===== config.mk =====
export PLATFORM = ihp-sg13g2
export DESIGN_NAME = pipe_stage_reg
export DESIGN_NICKNAME = d
export VERILOG_FILES = /design/src/rtl/pipe_stage_reg.sv
export SDC_FILE = /design/constraint.sdc
export NUM_CORES = 1
export LEC_CHECK = 0
export BUFFER_PORTS_ARGS = -buffer_cell sg13g2_buf_2
export CORE_ASPECT_RATIO = 0.6
export CORE_MARGIN = 18
export CORE_UTILIZATION = 43
export CTS_CLUSTER_SIZE = 7
export DETAILED_ROUTE_END_ITERATION = 16
export GPL_TIMING_DRIVEN = 1
export PLACE_DENSITY = 0.78
export SYNTH_ARGS = -nofsm -noshare
export SYNTH_HDL_FRONTEND = slang
export SYNTH_SLANG_ARGS = --single-unit

===== constraint.sdc =====
create_clock -name clk -period 1.2 [get_ports clk]
set_input_delay 0.3 -clock clk [delete_from_list [all_inputs] [get_ports clk]]
set_output_delay 0.3 -clock clk [all_outputs]
set_load 0.1 [all_outputs]

===== src/rtl/pipe_stage_reg.sv =====
// Parametrised inter-stage pipeline register: payload plus hazard sideband,
// with freeze/bubble stalls, flush, write squashing, tNew aging and event counters.
module pipe_stage_reg #(
    parameter int DATA_W   = 128,
    parameter int TNEW_W   = 5,
    parameter int EXC_W    = 5,
    parameter int CNT_W    = 16,
    parameter int AGE_TNEW = 1
) (
    input  logic              clk,
    input  logic              reset,
    input  logic              hold,
    input  logic              bubble,
    input  logic              flush,
    input  logic              valid_in,
    input  logic [DATA_W-1:0] data_in,
    input  logic              we_in,
    input  logic [4:0]        wa_in,
    input  logic [TNEW_W-1:0] tnew_in,
    input  logic [EXC_W-1:0]  exc_in,
    input  logic              bd_in,
    output logic              valid_out,
    output logic [DATA_W-1:0] data_out,
    output logic              we_out,
    output logic [4:0]        wa_out,
    output logic [TNEW_W-1:0] tnew_out,
    output logic [EXC_W-1:0]  exc_out,
    output logic              bd_out,
    output logic [CNT_W-1:0]  bubble_cnt,
    output logic [CNT_W-1:0]  flush_cnt
);

    typedef struct packed {
        logic              valid;
        logic [DATA_W-1:0] data;
        logic              we;
        logic [4:0]        wa;
        logic [TNEW_W-1:0] tnew;
        logic [EXC_W-1:0]  exc;
        logic              bd;
    } entry_t;

    localparam logic [CNT_W-1:0] CNT_MAX = '1;

    entry_t           entry_q, entry_d, load_entry;
    logic [CNT_W-1:0] bubble_cnt_q, bubble_cnt_d;
    logic [CNT_W-1:0] flush_cnt_q, flush_cnt_d;

    // Entry formed from the upstream inputs; an invalid input collapses to a NOP.
    always_comb begin
        // NOTE: every combinational output gets a default first so no path leaves it unassigned (no latch).
        load_entry = '0;
        if (valid_in) begin
            load_entry.valid = 1'b1;
            load_entry.data  = data_in;
            load_entry.we    = we_in && (wa_in != 5'd0) && (exc_in == '0);
            load_entry.wa    = wa_in;
            load_entry.exc   = exc_in;
            load_entry.bd    = bd_in;
            if (AGE_TNEW != 0) begin
                load_entry.tnew = (tnew_in == '0) ? '0 : tnew_in - 1'b1;
            end else begin
                load_entry.tnew = tnew_in;
            end
        end
    end

    // Priority below reset: flush > hold > bubble > load.
    always_comb begin
        entry_d      = entry_q;
        bubble_cnt_d = bubble_cnt_q;
        flush_cnt_d  = flush_cnt_q;
        if (flush) begin
            entry_d = '0;
            if (flush_cnt_q != CNT_MAX) flush_cnt_d = flush_cnt_q + 1'b1;
        end else if (hold) begin
            entry_d = entry_q;
        end else if (bubble) begin
            entry_d = '0;
            if (bubble_cnt_q != CNT_MAX) bubble_cnt_d = bubble_cnt_q + 1'b1;
        end else begin
            entry_d = load_entry;
        end
    end

    always_ff @(posedge clk) begin
        // NOTE: sequential state uses non-blocking assignments so every register samples pre-edge values.
        if (reset) begin
            entry_q      <= '0;
            bubble_cnt_q <= '0;
            flush_cnt_q  <= '0;
        end else begin
            entry_q      <= entry_d;
            bubble_cnt_q <= bubble_cnt_d;
            flush_cnt_q  <= flush_cnt_d;
        end
    end

    assign valid_out  = entry_q.valid;
    assign data_out   = entry_q.data;
    assign we_out     = entry_q.we;
    assign wa_out     = entry_q.wa;
    assign tnew_out   = entry_q.tnew;
    assign exc_out    = entry_q.exc;
    assign bd_out     = entry_q.bd;
    assign bubble_cnt = bubble_cnt_q;
    assign flush_cnt  = flush_cnt_q;

endmodule


# After elaboration in Yosys (flattened, before gate mapping)
# Index checks and enable logic that the tools add are counted.
# classes
n_addsub	3
n_eq_ne	2
muxes	3
n_bitwise	2
reduce_logical	8
# op_table
op	n
146-bit two-way mux	2
16-bit by 1-bit adder with 16-bit output (second input constant)	2
16-bit inequality test (second input constant)	2
5-bit zero test	2
5-bit two-way mux	1
5-bit nonzero test	1
5-bit by 1-bit subtractor with 5-bit output (second input constant)	1
4-bit AND reduction	1
1-bit logical AND	2
1-bit NOT	2
2-bit AND reduction	1
2-bit OR reduction	1
# totals
register_bits	178
input_bits	151
output_inout_bits	178
elab_cells	27

# Longest topological paths before layout
# Gate-level depths: netlist of the first run.
# depth
depth_word	5
mapped_depth	8

# Worst setup path after synthesis of the first run
# OpenSTA, ideal clock, no wires.
# synth_path
path_kind	register to register
from	register bubble_cnt_q[0], in the netlist bubble_cnt[0]
to	register bubble_cnt_q[10], in the netlist bubble_cnt[10]
setup_ns	0.124
arrival_time_ns	1.386
t_required_ns	1.076
path_slack_ns	-0.309
stages_incl_launch_ff	9
path_buffers	3
cell_sequence	dfrbpq_1 buf_8 and4_1 buf_2 nand4_1 buf_4 nor4_1 xnor2_1 nor2_1
# synth_between
elab_chain_len	2
word_cells_on_any_way	3
classes_between	1 x add/sub; 1 x eq/ne; 1 x reduce/logical
# synth_lines
item	line_no	text
start, declared	46	logic [CNT_W-1:0] bubble_cnt_q, bubble_cnt_d;
start signal, assigned	94	bubble_cnt_q <= bubble_cnt_d;
branches (longest 2 deep; another with 16-bit by 1-bit adder with 16-bit output)	--	
# Parallel ways; which one is timed is not known.
# A chain may end at the register's enable or synchronous reset.

# Final worst setup path of the first run
# layout_path
from	register flush_cnt_q[1], in the netlist flush_cnt[1]
to	register flush_cnt_q[10], in the netlist flush_cnt[10]
# layout_between
elab_chain_len	2
word_cells_on_any_way	3
classes_between	1 x add/sub; 1 x eq/ne; 1 x reduce/logical
# layout_lines
item	line_no	text
start, declared	47	logic [CNT_W-1:0] flush_cnt_q, flush_cnt_d;
start signal, assigned	95	flush_cnt_q <= flush_cnt_d;
branches (longest 2 deep; another with 16-bit by 1-bit adder with 16-bit output)	--	
# Parallel ways; which one is timed is not known.

==> results of run 1 <==
-- synth_stat cells, drive strengths merged --
library cell / instances / area share
or4: 1 / 0.0011
and3: 1 / 0.00094
xor2: 2 / 0.0022
or2: 2 / 0.0013
nand2b: 2 / 0.0013
inv: 11 / 0.0044
nand3: 10 / 0.0067
xnor2: 17 / 0.018
nand3b: 2 / 0.0019
nor2: 169 / 0.091
nand2: 17 / 0.0091
tiehi: 1 / 0.00054
nor3: 19 / 0.013
nor2b: 8 / 0.0054
dfrbpq: 178 / 0.65
and2: 4 / 0.0027
buf: 63 / 0.039
a21oi: 16 / 0.011
or3: 3 / 0.0028
o21ai: 7 / 0.0047
a21o: 2 / 0.0019
a22oi: 144 / 0.12
nor4: 8 / 0.0081
and4: 2 / 0.0022
mux2: 3 / 0.0040
nand4: 4 / 0.0032
-- what timing repair did --
item | in CTS | in global routing
gates resized for setup | 5 | 9
setup buffers | 1 | 1
pin swaps | 1 | 3
endpoints found under the setup margin | 17 | 6
hold endpoints to repair | 0 | 0
-- through the flow --
step | instances | setup slack (ns) | hold WS [ns] | TNS [ns]
2_1_floorplan | 873 | -0.0833 | 0.411 | -0.461
4_1_cts | 1323 | 0.0145 | 0.0937 | 0
6_report | 1324 | 0.0451 | 0.121 | 0
3_3_place_gp | 1256 | -0.0402 | 0.288 | -2.19
5_1_grt | 1324 | -0.00983 | 0.0843 | -0.0305
3_5_place_dp | 1259 | -0.254 | 0.292 | -7.61
-- worst max-delay path, delay by kind of cell (launching register included) --
family        cells  cell delay, ns
simple gates      4            0.65
flops             1            0.22
mux               1            0.17
-- state kept, by name (all words and copies together), names as in the netlist --
register,cells
bd_out,1
data_out,128
we_out,1
valid_out,1
flush_cnt,16
wa_out,5
tnew_out,5
bubble_cnt,16
exc_out,5
-- area by class of cell --
cell class | count | share of cell area
clock buffer | 49 | 0.0743
clock inverter | 14 | 0.00376
inverter | 11 | 0.00296
multi-input combinational | 443 | 0.209
sequential | 178 | 0.433
tie | 178 | 0.0638
timing repair buffer | 451 | 0.213
-- power by group --
group	internal (uW)	total, uW	switching, uW
logic	305	878	572
registers	8120	8150	30.3
clock network	3990	5910	1920
-- final timing paths --
path	startpoint	endpoint	slack [ns]	cells past startpoint
worst max-delay path	flush_cnt[1]$_SDFFE_PP0P_	flush_cnt[10]$_SDFFE_PP0P_	0.05	5
worst min-delay path	data_in[82]	data_out[82]$_SDFFE_PP0N_	0.12	3
worst max register to register	flush_cnt[1]$_SDFFE_PP0P_	flush_cnt[10]$_SDFFE_PP0P_	0.05	5
worst min register to register	bubble_cnt[14]$_SDFFE_PP0P_	bubble_cnt[14]$_SDFFE_PP0P_	0.30	2
-- kinds of logic after synthesis --
family,after synthesis
buf+inv,74
other cells,1
mux,3
flops,178
xor+xnor,19
compound gates,169
simple gates,252
-- per-layer routing --
layer | global-route usage | wire, microns | vias to the layer above
Metal5 | 0 | 0 | -
Metal4 | 0.000838 | 999 | 0
Metal3 | 0.165 | 16200 | 121
Metal2 | 0.245 | 19300 | 3162
Metal1 | - | - | 3659
==> key figures, run 1 <==
Timing
  – Clock Skew: 0.00718 ns
  – Worst slew pin tran: 0.242 ns
  – Final slew viol count: 0
  – Period utilisation layout: 0.962
  – Fmax achieved: 866 MHz
  – Final worst path period need: 1.15 ns
  – RSZ-0062 raised after global routing: yes
  – Final hold vios: 0
  – Endpoints failing setup: 0
  – Max-fanout violation count: 1
  – Rel. slew slack: 0.903

Final layout
  – Share of layout cells above drive strength 1: 0.351
  – Area growth syn-to-layout: 50.1%
  – FF/Latch Area: 8770 sq um
  – Leading cell type in the layout, fill and taps excluded: buf_2
  – Final core occ: 0.653
  – ANT cells: 0
  – Final Net Count: 1463
  – Final Instance Area: 20300 sq um
  – Most frequent cells in the layout: 340 x buf_2, 178 x tiehi, 167 x nor2_1
  – # fillers: 1516
  – Multi-input gate area: 4240 sq um

Setup path
  – Max incr delay on CP: 0.26 ns
  – Critical path class: reg2reg
  – Critical-path maximum fanout: 5
  – Setup crit end kind: flop
  – Slowest cell on crit path: or3_1
  – Critical-path cell list: nand3_1 > or3_1 > nor2_2 > and4_1 > mux2_1
  – Critical path required time: 1.44 ns
  – Critical Path AT: 1.40 ns
  – CP Launch Type: flop

Hold path
  – Hold crit path type: in2reg

Clock tree
  – Root Buffer: buf_8
  – H-tree levels: 5
  – Latest clock arrival within the worst-skew pair: 0.37 ns
  – Clock buffer depth: 3
  – Cts hold-fix bufs: 0
  – Sink Count: 178
  – Reg clk slew, reported paths: 0.03 ns
  – TritonCTS Buffers: 49
  – CTS tree: done

Synthesis
  – Flops & latches, synth: 178
  – Post-synthesis compound-gate area fraction: 0.133
  – Syn Inst Count: 696
  – Synth warnings: 1
  – Mux share of post-synthesis cell area: 0.00404
  – Syn Area/Cell: 19.4 sq um
  – Post-synthesis xor/xnor area fraction: 0.0204
  – Cell Area, Synth: 13500 sq um
  – Sequential-to-total area share from yosys stat: 0.647
  – Largest family of logic cells by synthesized area: simple AND/OR/NAND/NOR gates
  – Cell variety after synth: 32
  – Simple logic cell fraction of the synthesized area: 0.151

Die
  – Core Region: 31000 sq um
  – Row Count: 36
  – Die Wd: 265 microns
  – # IOs: 329
  – Initial Util: 0.435
  – Total Die Area: 45800 sq um
  – Tap cells: 0
  – Die H: 173 microns

GRT
  – Total GRT Usage: 0.101
  – Largest net degree at the start of global routing: 17
  – First-pass GRT wire length: 53.4 mm
  – Total gr overflow: 0
  – Vias in the first global route: 7428
  – Initial antenna violation count: 0

Drt
  – DRC: 0
  – Vias: 6942
  – Initial DRC Count: 265
  – Router iterations before antenna repair: 4
  – WL per Instance: 27.5 microns
  – Post-DRT Antenna Nets: 0
  – WL final: 36.4 mm
  – Number of vias per cell: 5.24

Power
  – Power Density: 738 nW/um^2
  – Tot Pwr: 14900 uW
  – Pleak: 0.815 uW
  – Peak VDD IR: 0.00764 V

Place
  – # port buffers: 328
  – Hpwl dp: 29.4 mm
  – Final GP Congestion: 0.594
  – Placed cell area: 18600 sq um

Outcome
  – Run status: finished with violations
  – Failing checks: fanout limit

Flow run
  – Max-cap viol count: 0
Power figures use the tool's default switching activity.
==> run 2, diff against run 1 <==
Settings changed: CORE_UTILIZATION 43 to 44, PLACE_DENSITY 0.78 to 0.79.
==> run 2 against run 1 <==
Net effect:
- the run still ends with fanout limit unresolved
- first-iteration DRC count down 3.8%
- combinational power down 2%
- total power about the same
- wire length down 0.43%
- cell count down 0.98%
- global-route usage up 0.30 points
- die area down 1.9%
- sequential share of layout area up 0.53 points
- critical path depth unchanged
- core utilization up 1.8 points
- critical path type unchanged
==> key figures, run 2 (same netlist as run 1, synthesis figures left out) <==
GRT
  – Vias in the first global route: 7414 (-0.19%)
  – Total gr overflow: 0 (unchanged)
  – First-pass GRT wire length: 53.3 mm (-0.30%)
  – Total GRT Usage: 0.104 (+0.00295)
  – Largest net degree at the start of global routing: 17 (unchanged)
  – Initial antenna violation count: 0 (unchanged)

Timing
  – Post-Route Setup TNS: 0 ns (unchanged)
  – Endpoints failing setup: 0 (unchanged)
  – Worst slew pin tran: 0.265 ns (+0.0222 ns)
  – Final worst path period need: 1.15 ns (-0.00934 ns)
  – Max-fanout violation count: 1 (unchanged)
  – Hold WS: 0.121 ns (+0.000213 ns)
  – Rel. slew slack: 0.895 (-0.00885)
  – Period utilisation layout: 0.955 (-0.00779)
  – Final hold vios: 0 (unchanged)
  – Fmax achieved: 873 MHz (+0.82%)
  – Fin worst setup slack: 0.0544 ns (+0.00934 ns)
  – Clock Skew: 0.00909 ns (+0.00191 ns)
  – Final slew viol count: 0 (unchanged)

Clock tree
  – TritonCTS Buffers: 49 (unchanged)
  – H-tree levels: 5 (unchanged)
  – Latest clock arrival within the worst-skew pair: 0.37 ns (about the same)
  – Root Buffer: buf_8
  – Reg clk slew, reported paths: 0.03 ns (about the same)
  – Sink Count: 178 (unchanged)
  – Clock buffer depth: 3 (unchanged)
  – CTS tree: done

Final layout
  – Largest register FFs: 128 (unchanged)
  – Area growth syn-to-layout: 48.3%
  – # fillers: 1452 (-4.2%)
  – Final core occ: 0.670 (+0.0176)
  – Multi-input gate area: 4210 sq um (-0.56%)
  – Final Net Count: 1450 (-0.89%)
  – FF/Latch Area: 8770 sq um (unchanged)
  – Leading cell type in the layout, fill and taps excluded: buf_2
  – ANT cells: 0 (unchanged)
  – Most frequent cells in the layout: 344 x buf_2, 178 x tiehi, 167 x nor2_1
  – Fin cells: 1311 (-0.98%)
  – Share of layout cells above drive strength 1: 0.346 (-0.00491)

Die
  – # IOs: 329 (unchanged)
  – Die H: 172 microns (-0.90%)
  – Die Wd: 262 microns (-0.99%)
  – Total Die Area: 45000 sq um (-1.9%)
  – Row Count: 35 (-2.8%)
  – Initial Util: 0.452 (+0.0172)
  – Tap cells: 0 (unchanged)
  – Core Region: 29800 sq um (-3.8%)

Place
  – # placed instances: 1246 (-1.0%)
  – Pre-CTS WS: -0.0556 ns (+0.198 ns)
  – Final GP Congestion: 0.595 (+0.15%)
  – # port buffers: 328 (unchanged)
  – Hpwl dp: 29.3 mm (-0.46%)

Setup path
  – Critical path class: reg2reg
  – FF-to-FF End: flush_cnt[10]$_SDFFE_PP0P_
  – FF-to-FF setup slack: 0.05 ns (about the same)
  – Setup crit end kind: flop
  – Worst r2r src: flush_cnt[1]$_SDFFE_PP0P_
  – Critical path required time: 1.44 ns (about the same)
  – Critical Path AT: 1.39 ns (about the same)
  – Critical-path maximum fanout: 5 (unchanged)
  – R2R depth: 5 (unchanged)
  – Crit path launch: flush_cnt[1]$_SDFFE_PP0P_
  – CP Launch Type: flop

Drt
  – Initial DRC Count: 255 (-3.8%)
  – WL final: 36.3 mm (-0.43%)
  – DRC: 0 (unchanged)
  – Vias: 6918 (-0.35%)
  – Post-DRT Antenna Nets: 0 (unchanged)
  – WL per Instance: 27.7 microns (+0.55%)
  – Number of vias per cell: 5.28 (+0.64%)
  – Router iterations before antenna repair: 4 (unchanged)

Hold path
  – Hold EP: data_out[46]$_SDFFE_PP0N_
  – HP Start: data_in[46]
  – Hold crit path type: in2reg
  – Worst hold stages: 3 (unchanged)

Outcome
  – Failing checks: fanout limit
  – Run status: finished with violations

Power
  – Peak VDD IR: 0.00936 V (+22%)
  – Pleak: 0.748 uW (-8.1%)
  – Power Density: 747 nW/um^2 (+1.3%)

Flow run
  – Max-cap viol count: 0 (unchanged)
==> run 2: cell types whose count changed in the layout (fill, tap and decap cells not counted), sizes merged <==
| cell | previous run | this run |
|---|---|---|
| buf | 500 | 487 |
==> run 2: critical path: stages (launching register included) <==
cell	delay, ns
dfrbpq_2	0.21
nand3_1	0.13
or3_1	0.24
nor2_2	0.08
and4_1	0.19
mux2_1	0.18
==> run 2: metrics by stage <==
stage | instance area (sq um) | total power (uW)
global route | 20000 | 15400
finish | 20000 | 14900
detailed placement | 18400 | 9060
global placement | 18400 | 9040
CTS | 20000 | 15000
floorplan | 14900 | 8690
==> run 2: power breakdown <==
group | switching (uW) | total (uW) | internal, uW
Clock | 1950 | 5930 | 3990
Sequential | 27.9 | 8150 | 8120
Combinational | 572 | 861 | 289
==> run 2: final cells by class <==
cell class / instances / share of cell area
clock inverters: 14 / 0.00381
clock buffers: 49 / 0.0752
flip-flops and latches: 178 / 0.439
tie cells: 178 / 0.0646
multi-input cells: 443 / 0.211
inverters: 11 / 0.00299
repair buffers: 438 / 0.204
==> run 2: what timing repair did <==
action	in CTS	in global routing
pin swaps	0	2
setup buffers	0	2
hold buffers	0	0
resized for setup	4	0
setup endpoints to repair	2	1
hold endpoints to repair	0	0
==> run 2: layer usage <==
metal,routed length (microns),global-route usage,vias up
Metal1,-,-,3642
Metal2,18400,0.240,3140
Metal3,16900,0.178,136
Metal4,942,0.00458,0
Metal5,0,0,-
==> run 2: how the worst max path moves through the flow <==
stage	slack (ns)	cells past startpoint	to
2_1_floorplan	-0.08	6	flush_cnt[10]$_SDFFE_PP0P_
3_3_place_gp	-0.02	6	bubble_cnt[13]$_SDFFE_PP0P_
3_5_place_dp	-0.06	6	bubble_cnt[13]$_SDFFE_PP0P_
4_1_cts	0.04	2	bubble_cnt[9]
5_1_grt	-0.003	5	flush_cnt[10]$_SDFFE_PP0P_
6_report	0.05	5	flush_cnt[10]$_SDFFE_PP0P_
==> run 3, diff against run 2 <==
Settings changed: HOLD_SLACK_MARGIN set to 0.08, REMOVE_ABC_BUFFERS set to 1.
==> run 3 against run 2 <==
Net effect:
- the run still ends with fanout limit unresolved
- global-route usage is essentially flat
- clock-buffer cell count unchanged
- fmax hardly changed
==> key figures, run 3 (same netlist as run 1, synthesis figures left out) <==
Timing
  – Rel. slew slack: 0.905 (+0.0110)
  – Clock Skew: 0.00730 ns (-0.00179 ns)
  – Fmax achieved: 872 MHz (about the same)
  – Max-fanout violation count: 1 (unchanged)
  – Period utilisation layout: 0.956 (about the same)
  – Worst slew pin tran: 0.237 ns (-0.0275 ns)
  – Final hold vios: 0 (unchanged)
  – Final slew viol count: 0 (unchanged)
  – Post-Route Setup TNS: 0 ns (unchanged)
  – Final worst path period need: 1.15 ns (+0.00106 ns)
  – Endpoints failing setup: 0 (unchanged)
  – RSZ-0062 raised after global routing: yes

Setup path
  – Critical path required time: 0.90 ns (-0.54 ns)
  – Critical-path maximum fanout: 5 (unchanged)
  – Critical-path cell list: buf_1 > buf_8
  – Slowest cell on crit path: dfrbpq_1
  – CP Launch Type: flop
  – Max incr delay on CP: 0.18 ns (-0.06 ns)
  – Critical Path AT: 0.85 ns (-0.54 ns)
  – Setup crit end kind: output pin
  – Critical path class: reg2out
  – R2R depth: 6 (+1)

Power
  – Pleak: 0.744 uW (-0.64%)
  – Power Density: 734 nW/um^2 (-1.7%)
  – Peak VDD IR: 0.0259 V (+180%)
  – Tot Pwr: 15000 uW (+0.25%)

Clock tree
  – Reg clk slew, reported paths: 0.03 ns (about the same)
  – Clock buffer depth: 3 (unchanged)
  – Latest clock arrival within the worst-skew pair: 0.37 ns (about the same)
  – TritonCTS Buffers: 49 (unchanged)
  – H-tree levels: 5 (unchanged)
  – Sink Count: 178 (unchanged)
  – Root Buffer: buf_8
  – CTS tree: done

Drt
  – Metal2 WL: 19.2 mm (+4.3%)
  – Max layer used: Metal5
  – WL Metal3: 16.7 mm (-1.6%)
  – DRC: 0 (unchanged)
  – WL per Instance: 27.4 microns (-0.93%)
  – Router iterations before antenna repair: 5 (+1)
  – WL Metal4: 601 microns (-36%)
  – WL final: 36.5 mm (+0.51%)
  – Vias: 7007 (+1.3%)
  – Post-DRT Antenna Nets: 0 (unchanged)
  – Initial DRC Count: 277 (+8.6%)
  – Number of vias per cell: 5.27 (-0.16%)

Place
  – # port buffers: 328 (unchanged)
  – Final GP Congestion: 0.610 (+2.5%)
  – Placed cell area: 18500 sq um (+0.74%)
  – Hpwl dp: 29.5 mm (+0.90%)

Final layout
  – Area growth syn-to-layout: 51.3%
  – Leading cell type in the layout, fill and taps excluded: buf_2
  – Largest register FFs: 128 (unchanged)
  – Final Net Count: 1469 (+1.3%)
  – Final Instance Area: 20400 sq um (+2.0%)
  – Share of layout cells above drive strength 1: 0.337 (-0.00946)
  – ANT cells: 0 (unchanged)
  – Most frequent cells in the layout: 346 x buf_2, 178 x tiehi, 176 x dfrbpq_1

GRT
  – Largest net degree at the start of global routing: 17 (unchanged)
  – Vias in the first global route: 7489 (+1.0%)
  – Total gr overflow: 0 (unchanged)
  – First-pass GRT wire length: 53.3 mm (about the same)
  – Total GRT Usage: 0.103 (-0.000387)
  – Initial antenna violation count: 0 (unchanged)

Hold path
  – Worst hold stages: 3 (unchanged)
  – Hold crit path type: in2reg

Die
  – Core Region: 29800 sq um (unchanged)
  – Row Count: 35 (unchanged)
  – # IOs: 329 (unchanged)
  – Die H: 172 microns (unchanged)
  – Initial Util: 0.452 (unchanged)
  – Die Wd: 262 microns (unchanged)
  – Tap cells: 0 (unchanged)
  – Total Die Area: 45000 sq um (unchanged)

Outcome
  – Run status: finished with violations
  – Failing checks: fanout limit

Flow run
  – Max-cap viol count: 0 (unchanged)
[run 3: cell count changes in the layout (fill, tap and decap cells not counted), moves of 2 or more]
cell / change
buf_1: -2
dfrbpq_1: +27
dfrbpq_2: -27
buf_8: +16
buf_4: +2
buf_2: +2
[run 3: final cells by class]
cell class / count / area (sq um)
clock inverters: 14 / 76.2
fillers: 1397 / 9440
repair buffers: 457 / 4540
inverters: 11 / 59.9
clock buffers: 49 / 1500
tie cells: 178 / 1290
flip-flops and latches: 178 / 8720
multi-input cells: 443 / 4210
[run 3: worst paths after layout]
check                        startpoint                          to  slack (ns)
min                         data_in[71]   data_out[71]$_SDFFE_PP0N_        0.12
max          bubble_cnt[9]$_SDFFE_PP0P_               bubble_cnt[9]        0.05
min reg2reg    tnew_out[4]$_SDFFE_PP0N_    tnew_out[4]$_SDFFE_PP0N_        0.30
max reg2reg   flush_cnt[2]$_SDFFE_PP0P_  flush_cnt[13]$_SDFFE_PP0P_        0.07
[run 3: per-layer routing]
layer,track usage,vias up
Metal1,-,3682
Metal5,0,-
Metal2,0.247,3199
Metal3,0.174,124
Metal4,0.00129,2
[run 3: repair_timing]
item                                    in CTS  in global routing
pin swaps                                    0                  7
setup buffers                                0                  4
endpoints found under the setup margin      13                 37
resized for setup                           18                 26
hold buffers                                 0                  0
[run 3: power by group]
part	internal, uW	switching [uW]
Combinational	315	578
Clock	3990	1960
Sequential	8120	23.0
Total	12400	2560
[run 3: worst max-delay path: cells and delay by family, from the launching register on]
kind	cells	cell delay, ns
buf+inv	2	0.30
flops	1	0.18
[run 3: metrics by stage]
| stage | instances | hold WS (ns) | worst slack [ns] | util |
|---|---|---|---|---|
| floorplan | 810 | 0.353 | -3.91 | - |
| global placement | 1263 | 0.292 | -0.131 | 0.620 |
| detailed placement | 1263 | 0.299 | -0.180 | 0.620 |
| CTS | 1326 | 0.0949 | 0.00122 | 0.677 |
| global route | 1330 | 0.0902 | -0.000831 | 0.684 |
| finish | 1330 | 0.123 | 0.0533 | 0.684 |
